--- config.mk ---
export PLATFORM = asap7
export DESIGN_NAME = stage_sequencer_flat
export DESIGN_NICKNAME = d
export VERILOG_FILES = /design/src/rtl/stage_seq_pkg.sv /design/src/rtl/stage_sequencer_if.sv /design/src/rtl/stage_watchdog.sv /design/src/rtl/stage_sequencer.sv /design/src/flat_wrapper.sv
export SDC_FILE = /design/constraint.sdc
export NUM_CORES = 1
export LEC_CHECK = 0
export BUFFER_PORTS_ARGS = -buffer_cell BUFx2_ASAP7_75t_R
export CAP_MARGIN = 5
export CORE_MARGIN = 1.5
export CORE_UTILIZATION = 59
export CORNER = WC
export DETAILED_ROUTE_END_ITERATION = 10
export GPL_TIMING_DRIVEN = 0
export PLACE_DENSITY_LB_ADDON = 0.1
export SLEW_MARGIN = 30
export SYNTH_ARGS = -nofsm -noshare
export SYNTH_HDL_FRONTEND = slang
export SYNTH_SLANG_ARGS = --single-unit
export TNS_END_PERCENT = 20
--- constraint.sdc ---
# times in ps, capacitances in fF
create_clock -name clok -period 760 [get_ports clok]
set_input_delay 152 -clock clok [delete_from_list [all_inputs] [get_ports clok]]
set_output_delay 152 -clock clok [all_outputs]
set_load 2 [all_outputs]
--- src/rtl/stage_seq_pkg.sv ---
// Shared types and constants for the stage sequencer.
package stage_seq_pkg;

   typedef enum logic [2:0] {
      IDLE,
      ARM,
      WAIT,
      DONE,
      FAULT
   } state_e;

   localparam logic [2:0] LIGHT_IDLE  = 3'b100;
   localparam logic [2:0] LIGHT_FIRST = 3'b001;
   localparam logic [2:0] LIGHT_NEXT  = 3'b111;
   localparam logic [2:0] LIGHT_DONE  = 3'b101;
   localparam logic [2:0] LIGHT_FAULT = 3'b110;

   // Width of a stage index; never narrower than one bit.
   function automatic int unsigned idx_width(int unsigned n);
      return (n > 1) ? $clog2(n) : 1;
   endfunction

endpackage

--- src/rtl/stage_sequencer_if.sv ---
// Control/status bundle between the top-level control and the stage sequencer.
interface stage_sequencer_if
   import stage_seq_pkg::*;
#(
   parameter int unsigned N_STAGES = 2
);
   localparam int unsigned CW = idx_width(N_STAGES);

   logic                go;
   logic                abort;
   logic [N_STAGES-1:0] stage_done;
   logic [N_STAGES-1:0] stage_start;
   logic [CW-1:0]       cur_stage;
   logic                busy;
   logic                all_done;
   logic                fault;
   logic [2:0]          light;

   modport master (
      output go, abort, stage_done,
      input  stage_start, cur_stage, busy, all_done, fault, light
   );

   modport slave (
      input  go, abort, stage_done,
      output stage_start, cur_stage, busy, all_done, fault, light
   );

endinterface

--- src/rtl/stage_watchdog.sv ---
// Per-stage watchdog: counts cycles while enabled and flags the cycle on which
// the count would reach LIMIT. Used by stage_sequencer under STAGE_TIMEOUT_EN.
module stage_watchdog #(
   parameter int unsigned LIMIT = 1000000
) (
   input  logic clok,
   input  logic rst,
   input  logic clear,
   input  logic enable,
   output logic expired
);
   localparam int unsigned W = $clog2(LIMIT + 1);
   localparam logic [W-1:0] LAST  = W'(LIMIT - 1);
   localparam logic [W-1:0] LIMIT_V = W'(LIMIT);

   logic [W-1:0] cnt_q, cnt_d;

   // Next count: clear wins, otherwise count up while enabled, saturating.
   always_comb begin
      cnt_d = cnt_q;
      if (clear) begin
         cnt_d = '0;
      end else if (enable && (cnt_q != LIMIT_V)) begin
         cnt_d = cnt_q + W'(1);
      end
   end

   // Count register.
   always_ff @(posedge clok) begin
      if (rst) begin
         cnt_q <= '0;
      end else begin
         cnt_q <= cnt_d;
      end
   end

   // This enabled cycle is the LIMIT-th one since the last clear.
   assign expired = enable && (cnt_q == LAST);

endmodule

--- src/rtl/stage_sequencer.sv ---
// Start/done sequencer launching N_STAGES stages in strict order.
// Optional per-stage watchdog enabled by defining STAGE_TIMEOUT_EN.
module stage_sequencer
   import stage_seq_pkg::*;
#(
   parameter int unsigned N_STAGES       = 2,
   parameter bit          AUTO_START     = 1'b1,
   parameter int unsigned TIMEOUT_CYCLES = 1000000
) (
   input  logic                clok,
   input  logic                rst,
   stage_sequencer_if.slave    bus
);
   localparam int unsigned CW = idx_width(N_STAGES);
   localparam logic [CW-1:0] LAST_IDX = CW'(N_STAGES - 1);

   state_e              state_q, state_d;
   logic [N_STAGES-1:0] start_q, start_d;
   logic [CW-1:0]       cur_q, cur_d;
   logic                busy_q, busy_d;
   logic                all_done_q, all_done_d;
   logic                fault_q, fault_d;
   logic [2:0]          light_q, light_d;
   logic                auto_q, auto_d;

   logic                done_cur;
   logic [CW-1:0]       cur_nxt;
   logic                wd_expired;

   assign done_cur = bus.stage_done[cur_q];
   assign cur_nxt  = cur_q + CW'(1);

`ifdef STAGE_TIMEOUT_EN
   logic wd_clear;
   logic wd_en;

   // Restart the count whenever a stage is issued (entry to WAIT or an advance).
   assign wd_clear = (state_d == WAIT) && ((state_q != WAIT) || (cur_d != cur_q));
   assign wd_en    = (state_q == WAIT);

   stage_watchdog #(
      .LIMIT (TIMEOUT_CYCLES)
   ) u_watchdog (
      .clok    (clok),
      .rst     (rst),
      .clear   (wd_clear),
      .enable  (wd_en),
      .expired (wd_expired)
   );
`else
   assign wd_expired = 1'b0;
`endif

   // Next-state and registered-output decisions.
   always_comb begin
      state_d    = state_q;
      start_d    = start_q;
      cur_d      = cur_q;
      busy_d     = busy_q;
      all_done_d = all_done_q;
      fault_d    = fault_q;
      light_d    = light_q;
      auto_d     = auto_q;
      unique case (state_q)
         IDLE: begin
            if (bus.go || auto_q) begin
               start_d[0] = 1'b1;
               busy_d     = 1'b1;
               light_d    = LIGHT_FIRST;
               auto_d     = 1'b0;
               state_d    = WAIT;
            end
         end
         ARM: begin
            start_d[0] = 1'b1;
            light_d    = LIGHT_FIRST;
            state_d    = WAIT;
         end
         WAIT: begin
            // abort beats done, done beats the watchdog
            if (bus.abort || (!done_cur && wd_expired)) begin
               start_d = '0;
               busy_d  = 1'b0;
               fault_d = 1'b1;
               light_d = LIGHT_FAULT;
               state_d = FAULT;
            end else if (done_cur) begin
               if (cur_q == LAST_IDX) begin
                  busy_d     = 1'b0;
                  all_done_d = 1'b1;
                  light_d    = LIGHT_DONE;
                  state_d    = DONE;
               end else begin
                  cur_d            = cur_nxt;
                  start_d[cur_nxt] = 1'b1;
                  light_d          = LIGHT_NEXT;
               end
            end
         end
         DONE, FAULT: begin
            // ARM keeps stage_start low for a cycle so each run sees a fresh edge
            if (bus.go) begin
               start_d    = '0;
               cur_d      = '0;
               all_done_d = 1'b0;
               fault_d    = 1'b0;
               busy_d     = 1'b1;
               light_d    = LIGHT_IDLE;
               state_d    = ARM;
            end
         end
         default: state_d = IDLE;
      endcase
   end

   // State and output registers.
   always_ff @(posedge clok) begin
      if (rst) begin
         state_q    <= IDLE;
         start_q    <= '0;
         cur_q      <= '0;
         busy_q     <= 1'b0;
         all_done_q <= 1'b0;
         fault_q    <= 1'b0;
         light_q    <= LIGHT_IDLE;
         auto_q     <= AUTO_START;
      end else begin
         state_q    <= state_d;
         start_q    <= start_d;
         cur_q      <= cur_d;
         busy_q     <= busy_d;
         all_done_q <= all_done_d;
         fault_q    <= fault_d;
         light_q    <= light_d;
         auto_q     <= auto_d;
      end
   end

   assign bus.stage_start = start_q;
   assign bus.cur_stage   = cur_q;
   assign bus.busy        = busy_q;
   assign bus.all_done    = all_done_q;
   assign bus.fault       = fault_q;
   assign bus.light       = light_q;

endmodule

--- src/flat_wrapper.sv ---
// flat-port wrapper written by rule: the top's interface ports become plain ports
module stage_sequencer_flat import stage_seq_pkg::*;
#(
   parameter int unsigned N_STAGES       = 2,
   parameter bit          AUTO_START     = 1'b1,
   parameter int unsigned TIMEOUT_CYCLES = 1000000
)
  (clok, rst, bus_go, bus_abort, bus_stage_done, bus_stage_start, bus_cur_stage, bus_busy, bus_all_done, bus_fault, bus_light);
  stage_sequencer_if #(.N_STAGES(N_STAGES)) bus_i ();
  input  logic clok;
  input  logic rst;
  input wire logic [$bits(bus_i.go)-1:0] bus_go;
  input wire logic [$bits(bus_i.abort)-1:0] bus_abort;
  input wire logic [$bits(bus_i.stage_done)-1:0] bus_stage_done;
  output wire logic [$bits(bus_i.stage_start)-1:0] bus_stage_start;
  output wire logic [$bits(bus_i.cur_stage)-1:0] bus_cur_stage;
  output wire logic [$bits(bus_i.busy)-1:0] bus_busy;
  output wire logic [$bits(bus_i.all_done)-1:0] bus_all_done;
  output wire logic [$bits(bus_i.fault)-1:0] bus_fault;
  output wire logic [$bits(bus_i.light)-1:0] bus_light;
  assign bus_i.go = bus_go;
  assign bus_i.abort = bus_abort;
  assign bus_i.stage_done = bus_stage_done;
  assign bus_stage_start = bus_i.stage_start;
  assign bus_cur_stage = bus_i.cur_stage;
  assign bus_busy = bus_i.busy;
  assign bus_all_done = bus_i.all_done;
  assign bus_fault = bus_i.fault;
  assign bus_light = bus_i.light;
  stage_sequencer #(.N_STAGES(N_STAGES), .AUTO_START(AUTO_START), .TIMEOUT_CYCLES(TIMEOUT_CYCLES)) u_core (.clok(clok), .rst(rst), .bus(bus_i));
endmodule
## After elaboration in Yosys (flattened, before gate mapping)

Cells that the tools add are included.

| storage, ports and cells | value |
|---|---|
| output and inout port bits | 9 |
| bits of input ports | 6 |
| flip-flop bits (word level) | 13 |
| word-level logic and storage cells | 82 |

| cells by class | value |
|---|---|
| equal/unequal tests | 13 |
| reductions and logical operators | 16 |
| $add $sub $neg | 1 |
| bitwise gates (word level) | 1 |
| order comparisons | 3 |
| mux-type cells | 39 |

Operators by type and width:

| operator | count |
|---|---|
| 3-bit two-way mux | 9 |
| 3-bit case mux with 4 select lines | 2 |
| 1-bit two-way mux | 16 |
| 4-bit AND reduction | 4 |
| 5-bit AND reduction | 3 |
| 2-bit two-way mux | 5 |
| 1-bit case mux with 2 select lines | 4 |
| 3-bit by 2-bit equality test with 1-bit output (second input constant) | 2 |
| 2-bit by 1-bit != test with 1-bit output (second input constant) | 3 |
| 2-bit != test (second input constant) | 3 |
| 3-bit by 2-bit != test with 1-bit output (second input constant) | 2 |
| 1-bit by 2-bit < comparator with 1-bit output (second input constant) | 2 |
| 1-bit case mux with 4 select lines | 1 |
| 4-bit nonzero test | 1 |
| 3-bit by 1-bit equality test with 1-bit output (second input constant) | 1 |
| 3-bit equality test (second input constant) | 1 |
| 3-bit zero test | 1 |
| 3-bit != test (second input constant) | 1 |
| 1-bit case mux with 3 select lines | 1 |
| 3-bit AND reduction | 1 |
| 3-bit nonzero test | 1 |
| 2-bit OR | 1 |
| 2-bit AND reduction | 1 |
| 2-bit nonzero test | 1 |
| other kinds (6) | 6 |

## Logic depth before layout (Yosys ltp)

Gate-level depths: netlist of the first run.

| logic depth | value |
|---|---|
| depth in word-level cells | 10 |
| depth in mapped cells | 7 |
| depth with buffers taken out | 5 |

## Least setup slack after synthesis of the first run

Ideal clock, no wire load.

| timing | value |
|---|---|
| path kind | input to register |
| start | in bus_abort |
| end | reg u_core.busy_q (netlist: u_core.bus.busy) |
| arrival time | 437.6 ps |
| cell stages on the path | 6 |
| path buffers | 2 |
| setup time | 7.9 ps |
| path slack | 314.5 ps |
| required time | 752.1 ps |
| path through | BUFx4f > OR4x1 > OR2x2 > OA211x2 > OA211x2 > BUFx6f |

| on the way | value |
|---|---|
| cells in the longest elaborated chain, start to end | 2 |
| elaborated cells between the ends (all ways) | 5 |
| those cells by class | eq/ne: 2; mux: 2; reduce/logical: 1 |

Ends and longest elaborated chain:

| item | line | source |
|---|---|---|
| start: declaration | flat_wrapper.sv:13 | `input wire logic [$bits(bus_i.abort)-1:0] bus_abort;` |
| 3-bit by 2-bit != test with 1-bit output (no source line) / 1-bit two-way mux (equally long branches) | -- |  |
| 5-bit AND reduction (no source line) / 1-bit case mux with 3 select lines (equally long branches) | -- |  |
| end signal: assignment | stage_sequencer.sv:131 | `busy_q <= busy_d;` |
| end: declaration | stage_sequencer.sv:20 | `logic busy_q, busy_d;` |

Parallel ways exist; a longest one is shown, timed or not.
A chain may end at the register's enable or synchronous reset.

## Worst setup path in the final report of the first run

| timing | value |
|---|---|
| start | reg u_core.state_q[0] |
| end | reg u_core.busy_q (netlist: u_core.bus.busy) |

| on the way | value |
|---|---|
| cells in the longest elaborated chain, start to end | 4 |
| elaborated cells between the ends (all ways) | 12 |
| those cells by class | eq/ne: 7; mux: 1; reduce/logical: 4 |

Ends and longest elaborated chain:

| item | line | source |
|---|---|---|
| start: declaration | stage_sequencer.sv:17 | `state_e state_q, state_d;` |
| start signal: assignment | stage_sequencer.sv:128 | `state_q <= state_d;` |
| 3-bit by 2-bit equality test with 1-bit output / 3-bit equality test (equally long branches) | stage_sequencer.sv:64 | `unique case (state_q)` |
| 2-bit OR reduction | stage_sequencer.sv:64 |  |
| 2-bit != test (no source line) / 3-bit nonzero test (equally long branches) | -- |  |
| 5-bit AND reduction (no source line) | -- |  |

Parallel ways exist; a longest one is shown, timed or not.

==> summary.txt, run 1 <==
Yosys
  – Syn Nets: 103
  – Top cells by count, synth: INVx1 (14), DFFHQNx1 (13), AOI21x1 (7), OA211x2 (7)
  – Most numerous cell in the Yosys netlist: INVx1
  – Ys Warns: 1
  – Post-synthesis register bit count: 13
  – Post-Synthesis Cells: 97
  – Top FF cell, synth: DFFHQNx1
  – Post-synthesis async set-or-reset flop share: 0%
  – Mean Syn Cell Area: 0.120 um2
  – Post-synth top area share: 32.5%
  – Most area-hungry cell type in the Yosys netlist: DFFHQNx1
  – Distinct cell type count after synthesis: 31
  – Synth area leaders: DFFHQNx1 (32%), AOI21x1 (7.0%), OA211x2 (7.0%), INVx1 (5.2%), AO21x1 (4.5%)
  – Register area share after synthesis: 32.5%
  – Synthesized cell area: 11.7 um2

Power
  – Pleak: 164 nW
  – Cell Pwr Density: 4480 mW/mm2
  – Worst vdd ir: 1.58 mV

Drt
  – Via-to-Cell Ratio: 5.96
  – Post-Route WL: 208 um
  – 1st-pass router iterations: 2
  – Initial DRC Count: 22
  – WL per Instance: 1.43 um
  – Post-route DRC: 0
  – Routed vias: 864
  – Final ANT Viol Nets: 0

STA
  – Fmax: 2.37 GHz
  – Fin. Hold Viols: 0
  – Slew @ Worst Pin: 122 ps
  – Skew final: 4.62 ps
  – Relative slew slack: 61.9%
  – Count of final setup violators: 0
  – Clock period minus worst slack: 423 ps
  – Fin crit share: 55.6%
  – Setup TNS: 0 ps
  – RSZ-0062 raised after global routing: false
  – Final Max Tran Viols: 0
  – WHS: 83.9 ps

Cells and area
  – Share of cells above drive strength 1: 42.5%
  – Design Area, Final: 13.8 um2
  – Area Growth Syn to Fin: 18.0%
  – Fillers: 120
  – Final #Nets: 120
  – # diodes: 0

Floorplan
  – Core box area: 19.1 um2
  – Starting Density: 61.1%
  – Die height: 7.45 um
  – Die Wd: 7.45 um
  – I/O pin count: 15
  – Die Area: 55.5 um2
  – FP Rows: 16

Global routing
  – First-pass GRT wire length: 357 um
  – Total routing usage reported by global routing: 4.84%
  – Vias in the first global route: 829
  – Gr ovfl total: 0
  – Pin count of the biggest net entering global routing: 9

Placed design
  – Post-DP Area: 13.5 um2
  – GPL Wtd Cong: 0.493
  – PortBufs: 12
  – Post-DP HPWL: 167 um

Min path
  – HP Class: reg2reg
  – Hold Startpoint: u_core.bus.all_done

Worst setup path
  – CP Class: reg2reg
  – Crit path arrival time: 489 ps
  – R2R Path Start: u_core.state_q[0]
  – R2r setup slk: 337 ps
  – Worst setup path startpoint: u_core.state_q[0]
  – CP required: 827 ps
  – Worst Setup End Kind: register
  – Startpoint Class: register
  – CP max FO: 7

Clock network
  – CTS tree: done
  – Post-CTS Setup Inserts: 0
  – CTS max path bufs: 2
  – Clk sinks: 13
  – Post-cts sizing count: 0
  – H-tree depth: 1
  – Clk Latency, worst-skew pair: 62 ps
  – Number of hold buffers added after cts: 0
  – Clock root cell: BUFx2
  – Num CTS Buffers: 3
  – Clock-pin slew on the worst setup and hold paths: 38 ps

Run
  – Max Cap Viol: 0

Status
  – Status: completed
layer usage:
| metal | track usage (%) | vias to the layer above | routed length [um] |
|---|---|---|---|
| M7 | 0 | - | 0 |
| M6 | 0 | 0 | 0 |
| M5 | 2.21 | 0 | 9 |
| M4 | 2.03 | 13 | 18 |
| M3 | 9.65 | 46 | 100 |
| M2 | 9.69 | 447 | 80 |
| M1 | - | 358 | - |
metrics by stage:
step / instances / total power [W] / util [%] / worst slack (ps)
4_1_cts: 145 / 0.0000620 / 72.0 / 341
5_1_grt: 145 / 0.0000640 / 72.0 / 328
6_report: 145 / 0.0000617 / 72.0 / 337
2_1_floorplan: 97 / 0.0000480 / - / 314
3_5_place_dp: 141 / 0.0000530 / 70.5 / 302
3_3_place_gp: 141 / 0.0000526 / 70.5 / 303
critical path: stages (launching register included):
cell	delay (ps)
DFFHQNx1	128
INVx3	31
OR4x1	80
OR2x2	51
OA211x2	57
OA211x2	51
BUFx6f	27
final timing paths:
check                                           end  cells past startpoint
worst max-delay path                u_core.bus.busy                      6
worst max register to register      u_core.bus.busy                      6
worst min register to register  u_core.bus.all_done                      1
worst min-delay path            u_core.bus.all_done                      1
placed cells by master, fill, tap and decap left out, types with 2 or more instances in the layout:
| cell type | instances |
|---|---|
| BUFx2 | 20 |
| INVx1 | 14 |
| DFFHQNx1 | 13 |
| AOI21x1 | 7 |
| OA211x2 | 7 |
| NAND2x1 | 6 |
| AO21x1 | 6 |
| OR3x1 | 5 |
| OR2x2 | 4 |
| AND3x1 | 4 |
| AND2x2 | 3 |
| OA21x2 | 3 |
| NOR2x1 | 2 |
| AOI211x1 | 2 |
final cells by class:
cell class	instances	area (um2)	share of cell area, %
Multi-Input combinational cell	60	6.42	46.6
Clock buffer	4	0.292	2.12
Sequential cell	13	3.79	27.5
Timing Repair Buffer	12	0.875	6.35
Tap cell	32	0.933	6.77
Buffer	7	0.642	4.66
Inverter	17	0.831	6.03
state kept, by name, summed over array words and instances, names as in the netlist:
signal	flops
u_core.bus.cur_stage	1
u_core.auto_q	1
u_core.bus.fault	1
u_core.bus.all_done	1
u_core.bus.stage_start	2
u_core.bus.light	3
u_core.bus.busy	1
u_core.state_q	3
cell families (layout without fill, tap and decap cells):
| group | count (synthesis) | in the layout | synth area share [%] |
|---|---|---|---|
| AOI/OAI and AO/OA | 29 | 29 | 29.2 |
| buffers and inverters | 24 | 40 | 12.6 |
| DFF | 13 | 13 | 32.5 |
| and+or+nand+nor | 31 | 31 | 25.7 |
power by group:
| part | internal [W] | switching (W) | total [W] |
|---|---|---|---|
| Clock | 0.00000415 | 0.00000523 | 0.00000939 |
| Sequential | 0.0000215 | 0.00000331 | 0.0000249 |
| Combinational | 0.0000143 | 0.0000130 | 0.0000274 |
No activity file was read; power rests on OpenSTA's default activity.
==> run 2, diff against run 1 <==
--- a/config.mk
+++ b/config.mk
@@ -8,7 +8,7 @@
 export BUFFER_PORTS_ARGS = -buffer_cell BUFx2_ASAP7_75t_R
 export CAP_MARGIN = 5
 export CORE_MARGIN = 1.5
-export CORE_UTILIZATION = 59
+export CORE_UTILIZATION = 55
 export CORNER = WC
 export DETAILED_ROUTE_END_ITERATION = 10
 export GPL_TIMING_DRIVEN = 0
==> constraint.sdc (replaced) <==
# times in ps, capacitances in fF
create_clock -name clok -period 410 [get_ports clok]
set_input_delay 82 -clock clok [delete_from_list [all_inputs] [get_ports clok]]
set_output_delay 82 -clock clok [all_outputs]
set_load 2 [all_outputs]
==> run 2 against run 1 <==
Combinational power rose by 88%; die area rose by 4.3%; largest cell class unchanged; routed wire length rose by 1.4%; cell count rose by 1.4%; setup slack got worse by 330 ps; global-route usage barely moved; maximum frequency rose by 4.3%.
==> summary.txt, run 2 (synthesis results as in run 1) <==
Status
  – Status: completed

Clock network
  – Number of hold buffers added after cts: 0 (unchanged)
  – Clk Latency, worst-skew pair: 64 ps (+2 ps)
  – Num CTS Buffers: 3 (unchanged)
  – Clk sinks: 13 (unchanged)
  – CTS max path bufs: 2 (unchanged)
  – Clock root cell: BUFx2
  – Clock-pin slew on the worst setup and hold paths: 41 ps (+3 ps)
  – H-tree depth: 1 (unchanged)
  – CTS tree: done

Worst setup path
  – CP required: 471 ps (-356 ps)
  – Worst Setup End Kind: register
  – Crit path arrival time: 466 ps (-23 ps)
  – CP Class: reg2reg
  – Startpoint Class: register
  – Cell count of the worst reg-to-reg path: 6 (unchanged)
  – CP max FO: 7 (unchanged)

STA
  – Fin crit share: 98.9% (+43 points)
  – Final Max Tran Viols: 0 (unchanged)
  – Count of final setup violators: 0 (unchanged)
  – Setup TNS: 0 ps (unchanged)
  – Fmax: 2.47 GHz (+4.3%)
  – Clock period minus worst slack: 406 ps (-17.3 ps)
  – Skew final: 6.51 ps (+1.89 ps)
  – RSZ-0062 raised after global routing: true
  – Fin. Hold Viols: 0 (unchanged)
  – Slew @ Worst Pin: 93.8 ps (-28.1 ps)
  – WHS: 50.5 ps (-33.5 ps)
  – Relative slew slack: 70.7% (+8.8 points)

Power
  – Clock power share: 15.3% (about the same)
  – Switching share of power: 35.0% (+0.19 points)
  – Psw: 0.0000404 W (+88%)
  – Int Pwr: 0.0000747 W (+87%)
  – Comb pwr share: 44.7% (+0.3 points)
  – Total power: 0.000115 W (+87%)
  – Worst vdd ir: 2.86 mV (+81%)
  – Pleak: 167 nW (+2.3%)
  – Cell Pwr Density: 8260 mW/mm2 (+84%)
  – Sequential power share: 40.0% (-0.3 points)

Cells and area
  – Most common cell after layout, fill and taps aside: BUFx2
  – Final #Nets: 122 (+1.7%)
  – Multi-input logic area: 6.42 um2 (unchanged)
  – Area Growth Syn to Fin: 19.5%
  – Final non-filler cell total: 147 (+1.4%)
  – Register Area: 3.82 um2 (+0.77%)
  – # diodes: 0 (unchanged)
  – Commonest non-fill, non-tap cells in the layout: BUFx2 (22), INVx1 (14), DFFHQNx1 (11)
  – Share of cells above drive strength 1: 45.2% (+2.7 points)
  – Design Area, Final: 14.0 um2 (+1.3%)
  – Fillers: 125 (+4.2%)

Drt
  – Via-to-Cell Ratio: 6.14 (+3.0%)
  – Initial DRC Count: 22 (unchanged)
  – Final ANT Viol Nets: 0 (unchanged)
  – 1st-pass router iterations: 2 (unchanged)
  – WL per Instance: 1.44 um (about the same)
  – Post-Route WL: 211 um (+1.4%)
  – Post-route DRC: 0 (unchanged)
  – Routed vias: 902 (+4.4%)

Floorplan
  – Die Area: 57.9 um2 (+4.3%)
  – Die Wd: 7.61 um (+2.1%)
  – Starting Density: 58.9% (-2.2 points)
  – Core box area: 19.8 um2 (+3.7%)
  – I/O pin count: 15 (unchanged)
  – Die height: 7.61 um (+2.1%)
  – FP Rows: 16 (unchanged)

Min path
  – Hold Path Depth: 2 (+1)
  – HP Class: in2reg

Placed design
  – Post-DP Area: 13.5 um2 (unchanged)
  – PortBufs: 12 (unchanged)
  – Placed cell count: 141 (unchanged)
  – GPL Wtd Cong: 0.503 (+2.1%)
  – Post-DP HPWL: 164 um (-1.6%)

Global routing
  – Pin count of the biggest net entering global routing: 9 (unchanged)
  – Total routing usage reported by global routing: 4.85% (+0.0061 points)
  – Gr ovfl total: 0 (unchanged)
  – First-pass GRT wire length: 362 um (+1.4%)
  – Vias in the first global route: 842 (+1.6%)

Run
  – Max Cap Viol: 0 (unchanged)
==> run 2: path summary, 6_finish.rpt <==
check | start | to | slack, ps
max | u_core.state_q[0] | u_core.bus.busy | 4
max reg2reg | u_core.state_q[0] | u_core.bus.busy | 4
min reg2reg | u_core.bus.all_done | u_core.bus.all_done | 84
min | rst | u_core.bus.cur_stage | 50
==> run 2: area by class of cell <==
| cell class | count | share of cell area [%] |
|---|---|---|
| Buffer | 7 | 4.60 |
| Clock buffer | 4 | 2.09 |
| Inverter | 17 | 5.96 |
| Multi-Input combinational cell | 60 | 46.0 |
| Sequential cell | 13 | 27.4 |
| Tap cell | 32 | 6.69 |
| Timing Repair Buffer | 14 | 7.31 |
==> run 2: routing by layer <==
| metal | track usage [%] | up-vias | wire [um] |
|---|---|---|---|
| M1 | - | 362 | - |
| M2 | 10.2 | 477 | 83 |
| M3 | 9.51 | 48 | 100 |
| M4 | 2.33 | 15 | 19 |
| M5 | 1.72 | 0 | 8 |
| M6 | 0 | 0 | 0 |
| M7 | 0 | - | 0 |
==> run 2: critical path: stages, from the launching register on <==
cell      delay [ps]
DFFHQNx2         117
INVx3             26
OR4x1             74
OR2x2             49
OA211x2           57
OA211x2           51
BUFx6f            27
==> run 2: power by group through the flow <==
stage	registers (W)	logic, W	clock network, W
finish	0.0000461	0.0000515	0.0000176
global route	0.0000466	0.0000542	0.0000189
CTS	0.0000462	0.0000512	0.0000178
detailed placement	0.0000471	0.0000511	0
global placement	0.0000471	0.0000505	0
floorplan	0.0000463	0.0000426	0
==> run 2: through the flow <==
| step | util, % | setup WS [ps] |
|---|---|---|
| 3_5_place_dp | 68.0 | -6.75 |
| 4_1_cts | 69.6 | 1.97 |
| 5_1_grt | 70.4 | -0.363 |
| 3_3_place_gp | 68.0 | -5.83 |
| 6_report | 70.4 | 4.45 |
| 2_1_floorplan | - | 9.71 |
==> run 2: repair_timing <==
| item | in CTS | in global routing |
|---|---|---|
| endpoints found under the setup margin | 2 | 2 |
| setup buffers | 0 | 2 |
| pin swaps | 1 | 2 |
| resized for setup | 2 | 0 |
| hold endpoints to repair | 0 | 0 |
==> run 3, diff against run 2 <==
--- a/config.mk
+++ b/config.mk
@@ -8,7 +8,7 @@
 export BUFFER_PORTS_ARGS = -buffer_cell BUFx2_ASAP7_75t_R
 export CAP_MARGIN = 5
 export CORE_MARGIN = 1.5
-export CORE_UTILIZATION = 55
+export CORE_UTILIZATION = 56
 export CORNER = WC
 export DETAILED_ROUTE_END_ITERATION = 10
 export GPL_TIMING_DRIVEN = 0
@@ -16,5 +16,7 @@
 export SLEW_MARGIN = 30
 export SYNTH_ARGS = -nofsm -noshare
 export SYNTH_HDL_FRONTEND = slang
+export SYNTH_HIERARCHICAL = 1
+export SYNTH_MINIMUM_KEEP_SIZE = 0
 export SYNTH_SLANG_ARGS = --single-unit
-export TNS_END_PERCENT = 20
+export TNS_END_PERCENT = 10
==> run 3 against run 2 <==
Register-to-register slack gained 11 ps; sequential power grew 34%; flip-flop and latch count is the same; design area grew 11%; setup slack gained 11 ps; maximum frequency grew 2.8%; count of clock-buffer cells in the layout is the same; core utilization is essentially flat; combinational power grew 140%; global-route usage grew 0.40 points; clock power shrank 3%; critical path depth grew 2; critical endpoint is now u_core/bus.stage_start[0].
==> summary.txt, run 3 <==
STA
  – Clock period minus worst slack: 395 ps (-10.9 ps)
  – WHS: 56.5 ps (+5.97 ps)
  – Post-route setup slack: 15.4 ps (+10.9 ps)
  – Skew final: 2.65 ps (-3.86 ps)
  – Fin crit share: 96.2% (-2.7 points)
  – Fin. Hold Viols: 0 (unchanged)
  – Slew @ Worst Pin: 83.5 ps (-10.3 ps)
  – Setup TNS: 0 ps (unchanged)
  – Final Max Tran Viols: 0 (unchanged)
  – Fmax: 2.53 GHz (+2.8%)
  – Count of final setup violators: 0 (unchanged)
  – Relative slew slack: 73.9% (+3.2 points)
  – RSZ-0062 raised after global routing: false

Clock network
  – CTS tree: done
  – Num CTS Buffers: 3 (unchanged)
  – Number of hold buffers added after cts: 0 (unchanged)
  – Clock root cell: BUFx2
  – Post-cts sizing count: 0 (-2)
  – Post-CTS Setup Inserts: 0 (unchanged)
  – H-tree depth: 1 (unchanged)
  – Clk Latency, worst-skew pair: 61 ps (-3 ps)
  – CTS max path bufs: 2 (unchanged)
  – Clock-pin slew on the worst setup and hold paths: 35 ps (-6 ps)
  – Clk sinks: 13 (unchanged)

Drt
  – Via-to-Cell Ratio: 6.38 (+3.9%)
  – Post-Route WL: 232 um (+10%)
  – Final ANT Viol Nets: 0 (unchanged)
  – WL per Instance: 1.49 um (+3.6%)
  – 1st-pass router iterations: 2 (unchanged)
  – Routed vias: 995 (+10%)
  – Initial DRC Count: 50 (+130%)
  – Post-route DRC: 0 (unchanged)

Yosys
  – Most area-hungry cell type in the Yosys netlist: DFFHQNx1
  – Synthesized cell area: 13.2 um2 (+13%)
  – Post-synthesis register bit count: 13 (unchanged)
  – Top cells by count, synth: DFFHQNx1 (13), INVx1 (13), AOI211x1 (8)
  – Post-synthesis async set-or-reset flop share: 0% (unchanged)
  – Post-synth top area share: 28.7% (-3.8 points)
  – Syn Nets: 110 (+6.8%)
  – Mean Syn Cell Area: 0.127 um2 (+5.5%)
  – Top FF cell, synth: DFFHQNx1
  – Register area share after synthesis: 28.7% (-3.8 points)
  – Post-Synthesis Cells: 104 (+7.2%)
  – Distinct cell type count after synthesis: 29 (-6.5%)
  – Synth area leaders: DFFHQNx1 (29%), AOI211x1 (11%), AND3x1 (4.6%), NAND2x1 (4.6%), OR3x1 (4.6%)
  – Ys Warns: 33 (+32)

Power
  – Int Pwr: 0.000120 W (+60%)
  – Pleak: 189 nW (+13%)
  – Switching share of power: 40.1% (+5.1 points)
  – Comb pwr share: 60.6% (+16 points)
  – Cell Pwr Density: 12900 mW/mm2 (+56%)
  – Sequential power share: 30.8% (-9.2 points)
  – Psw: 0.0000804 W (+99%)
  – Clock power share: 8.6% (-6.7 points)
  – Worst vdd ir: 4.79 mV (+67%)

Floorplan
  – Die Area: 61.7 um2 (+6.6%)
  – Die height: 7.86 um (+3.3%)
  – Core box area: 22.1 um2 (+11%)
  – I/O pin count: 15 (unchanged)
  – FP Rows: 17 (+1)
  – Die Wd: 7.86 um (+3.3%)
  – Starting Density: 59.9% (+0.98 points)

Cells and area
  – Register Area: 3.79 um2 (-0.76%)
  – Multi-input logic area: 7.64 um2 (+19%)
  – Most common cell after layout, fill and taps aside: BUFx2
  – Area Growth Syn to Fin: 17.4%
  – Final #Nets: 129 (+5.7%)
  – Fillers: 136 (+8.8%)
  – # diodes: 0 (unchanged)
  – Commonest non-fill, non-tap cells in the layout: BUFx2 (19), INVx1 (13), DFFHQNx1 (13)
  – Share of cells above drive strength 1: 37.7% (-7.5 points)

Worst setup path
  – Worst Setup End Kind: register
  – Startpoint Class: register
  – CP Class: reg2reg
  – Worst setup path startpoint: u_core/state_q[1]
  – Crit path arrival time: 441 ps (-25 ps)
  – CP required: 456 ps (-15 ps)
  – R2R Path Start: u_core/state_q[1]
  – CP max FO: 9 (+2)

Global routing
  – Pin count of the biggest net entering global routing: 11 (+2)
  – First-pass GRT wire length: 400 um (+10%)
  – Vias in the first global route: 895 (+6.3%)
  – Gr ovfl total: 0 (unchanged)
  – Total routing usage reported by global routing: 5.25% (+0.40 points)

Run
  – Max Cap Viol: 0 (unchanged)

Placed design
  – PortBufs: 14 (+2)
  – Post-DP HPWL: 187 um (+14%)
  – GPL Wtd Cong: 0.525 (+4.4%)
  – DP Worst Slack: 19.0 ps (+25.8 ps)

Min path
  – Hold Startpoint: rst
  – HP Class: in2reg

Status
  – Status: completed
run 3: cell count changes after synthesis, sizes merged, moves of 3 or more:
cell,before,now
AO21,7,4
AND4,1,5
AOI211,2,8
OA211,7,2
OR4,1,4
OAI21,0,3
OR3,5,8
run 3: final timing paths:
path                          endpoint  slack, ps  depth (start not counted)
min reg2reg              u_core/auto_q         79                          1
max reg2reg  u_core/bus.stage_start[0]         15                          8
min                      u_core/auto_q         56                          3
max          u_core/bus.stage_start[0]         15                          8
run 3: cells by family after synthesis:
logic type      synth area share [%]
simple gates                    27.8
flops                           28.7
buf+inv                         13.5
compound gates                  30.0
run 3: power groups by stage:
stage	clock (W)	combinational, W	sequential, W
after floorplan	0	0.000104	0.0000618
after global routing	0.0000191	0.000128	0.0000626
after CTS	0.0000176	0.000122	0.0000618
after global placement	0	0.000121	0.0000629
final	0.0000171	0.000122	0.0000617
after detailed placement	0	0.000121	0.0000632
run 3: final cells by class:
type	instances	area share (%)
Inverter	16	4.98
Clock buffer	4	1.88
Buffer	7	6.48
Sequential cell	13	24.4
Tap cell	34	6.39
Multi-Input combinational cell	68	49.2
Timing Repair Buffer	14	6.58
run 3: per-stage QoR:
stage / instances / cell area, um2 / total power [W] / utilization, %
2_1_floorplan: 104 / 13.2 / 0.000166 / -
3_3_place_gp: 152 / 15.2 / 0.000184 / 69.0
3_5_place_dp: 152 / 15.2 / 0.000185 / 69.0
4_1_cts: 156 / 15.5 / 0.000201 / 70.3
5_1_grt: 156 / 15.5 / 0.000210 / 70.3
6_report: 156 / 15.5 / 0.000200 / 70.3
run 3: per-layer routing:
layer / vias up / wire [um] / global-route usage, %
M7: - / 0 / 0
M6: 0 / 0 / 0
M5: 0 / 7 / 2.10
M4: 10 / 25 / 2.68
M3: 59 / 101 / 8.95
M2: 526 / 97 / 12.2
M1: 400 / - / -
run 3: worst max-delay path: stages, from the launching register on:
cell	delay, ps
DFFHQNx1	107
NAND2x1	33
OR2x2	36
BUFx6f	30
AO21x1	32
BUFx6f	31
AND4x1	43
OA211x2	42
BUFx6f	23
